===== src/rtl/bch_pkg.sv =====
// bch_pkg: shared state encoding, default sizes and helpers for the BCH correction stage
package bch_pkg;
  localparam int DEF_CODE_LEN = 1023;
  localparam int DEF_POS_LEN = 10;
  localparam int DEF_T_CAP = 3;
  localparam int DEF_CORR_CNT_LEN = 3;
  typedef enum logic [1:0] {
    IDLE = 2'd0,
    LOAD = 2'd1,
    WAIT = 2'd2,
    CORRECT = 2'd3
  } state_t;
  function automatic int clog2(input int n);
    int r;
    r = 0;
    while ((1 << r) < n) r++;
    return r;
  endfunction
endpackage


===== src/rtl/corr_bit_buffer.sv =====
// corr_bit_buffer: 1-bit wide codeword store, synchronous indexed write, asynchronous read
module corr_bit_buffer
  import bch_pkg::*;
#(
  parameter int DEPTH = DEF_CODE_LEN,
  parameter int AW = clog2(DEPTH)
) (
  input  logic          clk,
  input  logic          we,
  input  logic [AW-1:0] addr,
  input  logic          wdata,
  output logic          rdata
);
  logic mem [DEPTH];
  // store one hard-decision bit at the current load position
  always_ff @(posedge clk)
    if (we) mem[addr] <= wdata;
  assign rdata = mem[addr];
endmodule


===== src/rtl/bch_error_corrector.sv =====
// bch_error_corrector: buffers a codeword then emits it XORed with the decision unit's error-location stream
module bch_error_corrector
  import bch_pkg::*;
#(
  parameter int CODE_LEN = DEF_CODE_LEN,
  parameter int POS_LEN = DEF_POS_LEN,
  parameter int T_CAP = DEF_T_CAP,
  parameter int CORR_CNT_LEN = DEF_CORR_CNT_LEN
) (
  input  logic                    clk,
  input  logic                    in_ctr_Arst_n,
  input  logic                    in_ctr_en,
  input  logic                    in_hd_valid,
  input  logic                    in_hd_bit,
  input  logic                    in_ctr_init,
  input  logic                    in_sel_tp_equal,
  output logic                    out_valid,
  output logic                    out_bit,
  output logic                    out_last,
  output logic [CORR_CNT_LEN-1:0] out_corr_cnt,
  output logic                    out_fail,
  output logic                    out_ready_load,
  output logic                    out_drop
);
  localparam logic [POS_LEN-1:0] LAST_POS = POS_LEN'(CODE_LEN - 1);
  state_t state;
  logic [POS_LEN-1:0] pos;
  logic valid_r, drop_r, rd_bit, loading, we, at_last;
  logic [CORR_CNT_LEN-1:0] cnt_next;
  assign loading = (state == IDLE) || (state == LOAD);
  assign we = in_ctr_en & in_hd_valid & loading;
  assign at_last = pos == LAST_POS;
  assign cnt_next = (in_sel_tp_equal && out_corr_cnt != '1) ? out_corr_cnt + 1'b1 : out_corr_cnt;
  assign out_ready_load = loading;
  assign out_valid = valid_r & in_ctr_en;
  assign out_drop = drop_r;
  assign out_fail = out_corr_cnt > CORR_CNT_LEN'(T_CAP);
  corr_bit_buffer #(.DEPTH(CODE_LEN), .AW(POS_LEN)) u_buf (
    .clk  (clk),
    .we   (we),
    .addr (pos),
    .wdata(in_hd_bit),
    .rdata(rd_bit)
  );
  // load/wait/correct sequencing with registered corrected-bit output; the output register holds while disabled
  always_ff @(posedge clk or negedge in_ctr_Arst_n)
    if (!in_ctr_Arst_n) begin
      state <= IDLE;
      pos <= '0;
      valid_r <= 1'b0;
      out_bit <= 1'b0;
      out_last <= 1'b0;
      out_corr_cnt <= '0;
      drop_r <= 1'b0;
    end else if (in_ctr_en) begin
      valid_r <= 1'b0;
      out_last <= 1'b0;
      drop_r <= in_hd_valid & ~loading;
      case (state)
        IDLE:
          if (in_hd_valid) begin
            pos <= POS_LEN'(1);
            state <= LOAD;
          end
        LOAD:
          if (in_hd_valid) begin
            pos <= at_last ? '0 : pos + 1'b1;
            state <= at_last ? WAIT : LOAD;
          end
        WAIT:
          if (in_ctr_init) begin
            valid_r <= 1'b1;
            out_bit <= rd_bit ^ in_sel_tp_equal;
            out_corr_cnt <= CORR_CNT_LEN'(in_sel_tp_equal);
            pos <= POS_LEN'(1);
            state <= CORRECT;
          end
        default: begin
          valid_r <= 1'b1;
          out_bit <= rd_bit ^ in_sel_tp_equal;
          out_last <= at_last;
          out_corr_cnt <= cnt_next;
          pos <= at_last ? '0 : pos + 1'b1;
          state <= at_last ? IDLE : CORRECT;
        end
      endcase
    end
endmodule

===== config.mk =====
export PLATFORM = asap7
export DESIGN_NAME = bch_error_corrector
export DESIGN_NICKNAME = d
export VERILOG_FILES = /design/src/rtl/bch_pkg.sv /design/src/rtl/corr_bit_buffer.sv /design/src/rtl/bch_error_corrector.sv
export SDC_FILE = /design/constraint.sdc
export NUM_CORES = 1
export LEC_CHECK = 0
export BUFFER_PORTS_ARGS = -buffer_cell BUFx4_ASAP7_75t_R
export CORE_UTILIZATION = 58
export CORNER = WC
export CTS_CLUSTER_SIZE = 20
export DETAILED_ROUTE_END_ITERATION = 10
export PLACE_DENSITY = 0.81
export SYNTH_ARGS = -nofsm -noshare
export SYNTH_HDL_FRONTEND = slang
export SYNTH_SLANG_ARGS = --single-unit

===== constraint.sdc =====
# times in ps, capacitances in fF
create_clock -name clk -period 685 [get_ports clk]
set_input_delay 102.75 -clock clk [delete_from_list [all_inputs] [get_ports clk]]
set_output_delay 102.75 -clock clk [all_outputs]
set_load 0.5 [all_outputs]

==> impl_metrics.csv, run 1 <==
group,metric,value,unit
setup_path,arrival,904,ps
cts,cts-buffers-inserted,58,
timing,relSlewSlack,9.87,%
synthesis,yosysTopAreaCell,"DFFHQNx1",
global_routing,grt_pass1_vias,49622,
die,die_w,39.3,µm
route,drt-initial-drc-count,1763,
cts,cts.sinks,1042,
setup_path,required,809,ps
route,vias,58471,
placement,dp_hpwl,11900,µm
cts,cts_root_buf,"BUFx8",
timing,final-max-slew-violation-count,0,
outcome,status,"complete, but fails checks",
timing,max_freq,1.28,GHz
global_routing,grt_pass1_wl,28100,µm
pwr,ir_worst_vdd,0.00323,V
die,die_area,0.00155,mm²
timing,final-hold-violation-count,0,
finish,mostFrequentLayoutCell,"AND3x1",
die,std_cell_rows,138,
synthesis,synth_cells,6612,
global_routing,grt_max_degree,100,
route,drc,0,
placement,post_dp_cell_area,808,µm²
route,ant_nets,0,
route,routed_via_density,8.66,
synthesis,mappedNetlistArea,809,µm²
setup_path,crit_path_end_kind,"flip-flop",
finish,utilization,59.8,%
setup_path,worst-path-max-fanout,22,
placement,placed_cells,6648,
timing,fin_crit,780,ps
die,fp.dieH,39.3,µm
route,avgRoutedWirePerCell,2.81,µm
setup_path,r2r_cells,12,
die,initial_core_util,58.2,%
global_routing,grt.overflow.total,0,
cts,cts_max_path_buffers,3,
placement,globalplace.congestion,0.604,
global_routing,grt.total_usage,14.1,%
route,wl,19000,µm
timing,period_share,114,%
finish,antennaDiodeCount,0,
pwr,leakagePower,11000,nW
die,io-pin-count,16,
finish,fin_cells,6751,
cts,clk_latency,162,ps
timing,fin_worst_skew,21.6,ps
synthesis,ys_warn_count,1,
placement,port_buffers,15,
timing,setup_viol,1,
synthesis,yosysUniqueCellTypes,37,
min_path,worstHoldPathType,"input pin to async pin",
pwr,power_density,5020,mW/mm²
job,maxCapViolations,0,
cts,path_clk_slew,25,ps
synthesis,synthTopCellsByArea,"DFFHQNx1 37%, AND3x1 11%, AOI21x1 9.9%",
cts,h-tree-depth,2,
cts,cts_tree,"built",
synthesis,synth.top_cell.area_share,36.9,%
finish,drive_gt1_share,26.6,%
synthesis,avgSynthCellArea,0.122,µm²
finish,most-common-layout-cells,"1054 x AND3x1, 1023 x DFFHQNx1, 911 x NAND2x1",
pwr,p_total,4.17,mW
timing,tightest_slew,288,ps
setup_path,reg2reg_slack,-95,ps
timing,rsz0062_at_grt,"yes",
setup_path,start_kind,"flip-flop",
synthesis,ys_seq_area_share,37.8,%
route,dr.pass1.iters,5,
timing,tns,-94.5,ps
finish,nets,6399,
timing,fin_ws,-94.5,ps
die,core,0.00139,mm²
finish,fin_area,832,µm²
setup_path,crit_type,"flip-flop to flip-flop",
finish,area_growth,2.83,%
outcome,violations,"setup timing",
synthesis,synth-seq-cells,1042,
[state kept, by name (all words and copies together), names as in the netlist]
name / cells
u_buf.mem: 1023
pos: 10
out_corr_cnt: 3
state: 2
out_bit: 1
out_drop: 1
out_last: 1
valid_r: 1
[synthesized netlist by cell type, drive strengths merged]
| cell | n |
|---|---|
| OA31 | 12 |
| AO222 | 1 |
| AO21 | 343 |
| NOR3 | 1 |
| AND4 | 12 |
| OR3 | 14 |
| OAI21 | 63 |
| DFFHQN | 1023 |
| DFFASRHQN | 19 |
| OR2 | 744 |
| OR5 | 31 |
| AO22 | 9 |
| NAND2 | 911 |
| OAI22 | 1 |
| OA21 | 16 |
| AND2 | 51 |
| AND3 | 1060 |
| AOI21 | 689 |
| AND5 | 1 |
| TIEHI | 1 |
| BUF | 712 |
| NOR2 | 21 |
| OA211 | 337 |
| INV | 362 |
| AO32 | 57 |
| AO33 | 29 |
| XNOR2 | 5 |
| OR4 | 87 |
[where the power goes]
part / leakage (nW) / internal (mW) / switching, mW
Sequential: 3190 / 1.61 / 0.0734
Clock: 416 / 0.463 / 0.476
Combinational: 7430 / 0.636 / 0.906
[through the flow]
stage / setup WS [ps] / hold slack, ps
6_report: -94.5 / 17.2
5_1_grt: -111 / 5.64
4_1_cts: -84.0 / 2.28
3_5_place_dp: -82.2 / 84.1
3_3_place_gp: -78.4 / 85.0
2_1_floorplan: 0.0662 / 74.5
[area by class of cell]
class,instances,area (µm²)
timing repair buffer,413,45.5
sequential,1042,306
tie,19,0.831
inverter,362,16.0
multi-input combinational,4496,435
fill,6824,558
clock inverter,3,0.292
clock buffer,70,19.1
tap,346,10.1
[worst max-delay path, stage by stage (launching register included)]
cell	delay, ps
DFFASRHQNx1	102
BUFx6f	48
INVx11	28
BUFx6f	53
NAND2x1	17
AO33x2	64
OR5x1	76
OA21x2	45
OR4x1	73
AO222x2	72
OR5x1	80
XNOR2x1	40
AOI21x1	19
[cell families after synthesis]
group / synth area share, %
flip-flops: 37.8
AND/OR/NAND/NOR: 32.1
AO/OA/AOI/OAI: 21.5
other: 0.00541
XOR/XNOR: 0.101
buffers and inverters: 8.60
[repair_timing]
| action | in CTS | in global routing |
|---|---|---|
| gates cloned | 1 | 2 |
| hold endpoints to repair | 23 | 1 |
| gates resized for setup | 13 | 35 |
| hold buffers | 7 | 1 |
| setup buffers | 7 | 12 |
| pin swaps | 10 | 7 |
| endpoints found under the setup margin | 1 | 1 |
[path summary, 6_finish.rpt]
kind                                 from             end
max                                pos[1]         out_bit
min                         in_ctr_Arst_n        state[1]
max reg2reg                        pos[1]         out_bit
min reg2reg                u_buf.mem[622]  u_buf.mem[622]
max in group asynchronous   in_ctr_Arst_n          pos[6]
min in group clk                in_ctr_en         valid_r
[layer usage]
layer	global-route usage (%)	routed length, µm	vias up
M3	29.0	9400	4355
M6	0.169	32	6
M1	-	-	21800
M5	2.25	401	18
M7	0.0746	11	-
M4	2.61	2820	354
M2	34.5	6330	31938
Note: power is estimated with default switching activity, not from simulation.
==> run 2: changes to the inputs <==
CORE_UTILIZATION = 59   (was 58)
CTS_BUF_LIST = BUFx4_ASAP7_75t_R BUFx8_ASAP7_75t_R   (was unset)
PLACE_DENSITY = 0.82   (was 0.81)
TNS_END_PERCENT = 10   (was unset)
==> run 2 against run 1 <==
Against the previous run: the run still ends with setup timing unresolved; worst setup slack gained 11 ps; sequential share of layout area is 0.61 points lower; power increased by 6.6%; design area rose by 1.7%; combinational power barely moved; sequential power barely moved; critical path type unchanged; clock power increased by 29%; clock skew decreased by 12 ps; die area shrank 1.6%.
==> impl_metrics.csv, run 2 (synthesis gave the netlist of run 1 again) <==
group,metric,value,unit
outcome,status,"complete, but fails checks",
outcome,violations,"setup timing",
route,drt-initial-drc-count,1734,
min_path,worstHoldPathType,"input pin to flip-flop",
min_path,min_to,"out_last",
placement,dp_hpwl,12200,µm
die,die_w,39.0,µm
pwr,ir_worst_vdd,0.00264,V
placement,post_dp_cell_area,811,µm²
route,wl,19000,µm
timing,fin_crit,769,ps
cts,clk_latency,151,ps
setup_path,crit_path_end_kind,"flip-flop",
global_routing,grt_max_degree,96,
setup_path,reg2reg_slack,-84,ps
min_path,worstHoldStart,"in_ctr_en",
die,fp.dieH,39.0,µm
finish,most-common-layout-cells,"1054 x AND3x1, 1023 x DFFHQNx1, 911 x NAND2x1",
setup_path,cpPeakStageDelay,122,ps
route,ant_nets,0,
setup_path,arrival,890,ps
setup_path,reg2reg_from,"pos[0]",
timing,max_freq,1.30,GHz
route,routed_via_density,8.53,
route,wl_m4,2950,µm
route,vias,58839,
timing,tightest_slew,254,ps
finish,regMostFlops,"u_buf.mem",
setup_path,r2r_cells,11,
setup_path,crit_type,"flip-flop to flip-flop",
setup_path,start_kind,"flip-flop",
die,die_area,0.00152,mm²
setup_path,worst-path-max-fanout,19,
setup_path,path_cells,"BUFx6f > AND3x2 > BUFx6f > OA211x2 > OR4x1 > OR4x1 > AO22x1 > OA21x2 > OR5x1 > XNOR2x1 > AOI21x1",
timing,final-hold-violation-count,0,
global_routing,grt.total_usage,14.6,%
setup_path,r2r_end,"out_bit",
cts,cts_root_buf,"BUFx8",
timing,fin_worst_skew,9.95,ps
cts,cts.sinks,1042,
finish,drive_gt1_share,28.3,%
cts,h-tree-depth,4,
placement,globalplace.congestion,0.597,
timing,period_share,112,%
die,std_cell_rows,136,
route,drc,0,
pwr,power_density,5260,mW/mm²
cts,cts_tree,"built",
global_routing,grt_pass1_wl,28300,µm
cts,path_clk_slew,23,ps
finish,largest_register_ffs,1023,
setup_path,slowest_stage,"DFFASRHQNx1",
cts,cts-buffers-inserted,130,
die,io-pin-count,16,
placement,port_buffers,15,
setup_path,required,806,ps
global_routing,grt.overflow.total,0,
timing,final-max-slew-violation-count,0,
placement,pre_cts_slack,-73.9,ps
min_path,holdPathStages,4,
route,dr.pass1.iters,5,
route,wl_m2,6250,µm
finish,antennaDiodeCount,0,
die,initial_core_util,59.6,%
pwr,leakagePower,11200,nW
setup_path,cp_top_family,"simple AND/OR/NAND/NOR gates",
job,maxCapViolations,0,
finish,area_growth,4.58,%
finish,mostFrequentLayoutCell,"AND3x1",
finish,fin_area,846,µm²
route,avgRoutedWirePerCell,2.76,µm
timing,fin_ws,-83.7,ps
setup_path,crit_buf_inv,2,
global_routing,grt_pass1_vias,50581,
timing,relSlewSlack,20.5,%
finish,nets,6483,
cts,cts_max_path_buffers,3,
route,dr_wl_m3,9380,µm
finish,reg.largest.list,"u_buf.mem x1023, pos x10, out_corr_cnt x3",
route,routed.top_layer,"M6",
die,core,0.00136,mm²
timing,setup_viol,1,
timing,rsz0062_at_grt,"yes",
==> run 2: cell types whose count changed in the layout (fill, tap and decap cells not counted), sizes merged <==
cell and change:
INV +3, AND4 +1, BUF +150, AND2 -1
==> run 2: worst max path at each step <==
stage / endpoint / slack (ps) / from / cells past startpoint
after floorplan: out_bit / 0.07 / pos[3] / 11
after global placement: out_bit / -71 / pos[1] / 13
after detailed placement: out_bit / -74 / pos[3] / 12
after CTS: out_bit / -64 / pos[1] / 13
after global routing: out_bit / -84 / pos[1] / 12
final: out_bit / -84 / pos[0] / 11
==> run 2: repair_timing <==
item | in CTS | in global routing
gates resized for setup | 16 | 13
hold endpoints to repair | 23 | 0
pin swaps | 11 | 1
setup buffers | 5 | 0
hold buffers | 6 | 0
cloned | 2 | 0
endpoints found under the setup margin | 1 | 1
==> run 2: routing by layer <==
layer / GRT usage (%) / vias to the layer above
M1: - / 22039
M6: 0 / 0
M2: 35.1 / 31917
M3: 29.9 / 4448
M5: 2.55 / 13
M7: 0 / -
M4: 3.72 / 422
==> run 2: tightest hold or removal path: stages <==
cell	delay, ps
BUFx2	19
BUFx4	35
BUFx2	28
OAI22x1	12
==> run 2: layout make-up <==
type                       count  area (µm²)
tie                           19       0.831
inverter                     362        16.0
clock inverter                 6       0.437
tap                          341        9.94
multi-input combinational   4496         434
timing repair buffer         425        46.5
clock buffer                 208        32.5
sequential                  1042         306
fill                        6653         512
==> run 2: per-stage QoR <==
step	hold WS (ps)	utilization [%]	std cells	power [mW]	TNS, ps
2_1_floorplan	74.5	-	6630	2.94	0
3_3_place_gp	82.9	59.7	6672	3.22	-71.4
3_5_place_dp	86.0	59.7	6672	3.24	-73.9
4_1_cts	7.81	62.2	6899	4.41	-64.0
5_1_grt	6.18	62.3	6899	4.54	-84.3
6_report	23.6	62.3	6899	4.45	-83.7
==> run 2: report_power, final <==
group          leakage, nW  switching [mW]  internal, mW
Sequential            3190          0.0756          1.61
Combinational         7430           0.902         0.641
Clock                  605           0.504         0.706
==> run 3: changes to the inputs <==
==> constraint.sdc (replaced) <==
# times in ps, capacitances in fF
create_clock -name clk -period 685 [get_ports clk]
set_input_delay 34.25 -clock clk [delete_from_list [all_inputs] [get_ports clk]]
set_output_delay 34.25 -clock clk [all_outputs]
set_load 0.5 [all_outputs]
==> run 3 against run 2 <==
Against the previous run: the run ends with slew limit, setup timing unresolved; critical path depth is 1 higher; first-iteration DRC count fell by 5.4%; power is 1.1% higher; sequential power about the same; via count rose by 0.56%; die area did not move.
==> impl_metrics.csv, run 3 (synthesis gave the netlist of run 1 again) <==
group,metric,value,unit
timing,final-max-slew-violation-count,30,
global_routing,grt.overflow.total,0,
timing,setup_viol,3,
min_path,worstHoldPathType,"input pin to flip-flop",
cts,cts_root_buf,"BUFx8",
finish,largest_register_ffs,1023,
setup_path,required,807,ps
cts,clk_latency,152,ps
finish,antennaDiodeCount,0,
min_path,min_to,"u_buf.mem[189]",
cts,cts.sinks,1042,
timing,rsz0062_at_grt,"yes",
pwr,power_density,5300,mW/mm²
global_routing,grt_pass1_vias,50612,
setup_path,reg2reg_from,"pos[1]",
route,wl,19100,µm
finish,reg.largest.list,"u_buf.mem x1023, pos x10, out_corr_cnt x3",
placement,globalplace.congestion,0.594,
timing,tns,-76.1,ps
route,wl_m2,6350,µm
timing,fin_worst_skew,10.4,ps
route,ant_nets,0,
timing,tightest_slew,330,ps
cts,cts-buffers-inserted,130,
route,wl_m4,2930,µm
placement,dp_hpwl,12000,µm
placement,port_buffers,15,
route,routed.top_layer,"M6",
die,fp.dieH,39.0,µm
route,drt-initial-drc-count,1640,
pwr,leakagePower,11300,nW
setup_path,worst-path-max-fanout,27,
finish,mostFrequentLayoutCell,"AND3x1",
global_routing,grt_max_degree,105,
setup_path,reg2reg_slack,-75,ps
pwr,ir_worst_vdd,0.00283,V
die,initial_core_util,59.6,%
setup_path,crit_type,"flip-flop to flip-flop",
global_routing,grt.total_usage,14.6,%
global_routing,grt_pass1_wl,28400,µm
job,maxCapViolations,0,
route,drc,0,
die,std_cell_rows,136,
die,core,0.00136,mm²
finish,most-common-layout-cells,"1054 x AND3x1, 1023 x DFFHQNx1, 911 x NAND2x1",
timing,relSlewSlack,-3.04,%
die,die_area,0.00152,mm²
finish,fill_cells,6591,
route,routed_via_density,8.57,
cts,cts_tree,"built",
timing,max_freq,1.32,GHz
route,dr.pass1.iters,6,
timing,fin_ws,-74.6,ps
finish,nets,6481,
die,io-pin-count,16,
timing,fin_crit,760,ps
setup_path,start_kind,"flip-flop",
pwr,p_total,4.50,mW
cts,h-tree-depth,4,
setup_path,crit_path_end_kind,"flip-flop",
min_path,holdPathStages,4,
finish,regMostFlops,"u_buf.mem",
timing,period_share,111,%
die,die_w,39.0,µm
setup_path,r2r_cells,12,
timing,final-hold-violation-count,0,
min_path,worstHoldStart,"in_hd_bit",
finish,drive_gt1_share,28.3,%
outcome,status,"complete, but fails checks",
cts,path_clk_slew,24,ps
route,dr_wl_m3,9370,µm
finish,utilization,62.4,%
outcome,violations,"slew limit, setup timing",
timing,timing.hold.ws,13.9,ps
route,vias,59166,
route,avgRoutedWirePerCell,2.77,µm
placement,pre_cts_slack,-66.8,ps
cts,cts_max_path_buffers,3,
finish,area_growth,4.83,%
setup_path,r2r_end,"out_bit",
setup_path,arrival,882,ps
[run 3: metal layers]
metal / vias to the layer above / track usage [%]
M3: 4426 / 29.6
M4: 426 / 3.70
M2: 32262 / 35.2
M6: 0 / 0
M7: - / 0
M5: 8 / 2.80
M1: 22044 / -
[run 3: cell type report]
type	instances	area (µm²)	area share (%)
flip-flops and latches	1042	306	36.0
inverters	362	16.0	1.89
repair buffers	423	46.5	5.48
clock inverters	8	0.554	0.0653
clock buffers	214	34.4	4.05
multi-input cells	4496	434	51.2
tie cells	19	0.831	0.0980
well taps	341	9.94	1.17
[run 3: worst max-delay path by stage]
stage / startpoint / end / depth (start not counted)
2_1_floorplan: pos[3] / out_bit / 11
3_3_place_gp: pos[3] / out_bit / 13
3_5_place_dp: pos[2] / out_bit / 11
4_1_cts: pos[4] / out_bit / 13
5_1_grt: pos[4] / out_bit / 13
6_report: pos[1] / out_bit / 12
[run 3: worst max-delay path: stages (launching register included)]
cell,delay (ps)
DFFASRHQNx1,100
BUFx6f,47
BUFx10,47
BUFx6f,60
NAND2x1,20
OA211x2,58
OR4x1,67
OR4x1,67
AO22x1,53
OA21x2,43
OR5x1,80
XNOR2x1,37
AOI21x1,18
[run 3: where the power goes]
group          switching (mW)  total (mW)  internal [mW]
registers              0.0755        1.69           1.61
clock network           0.511        1.26          0.749
logic                   0.903        1.55          0.640
[run 3: metrics by stage]
step,instance area (µm²),std cells
2_1_floorplan,811,6630
3_3_place_gp,808,6645
3_5_place_dp,808,6645
4_1_cts,847,6901
5_1_grt,848,6905
6_report,848,6905
[run 3: repair_timing]
item / CTS / global route
hold buffers: 26 / 0
setup buffers: 7 / 2
gates resized for setup: 26 / 16
pin swaps: 3 / 2
gates cloned: 1 / 2
endpoints found under the hold margin: 99 / 0
setup endpoints to repair: 1 / 52
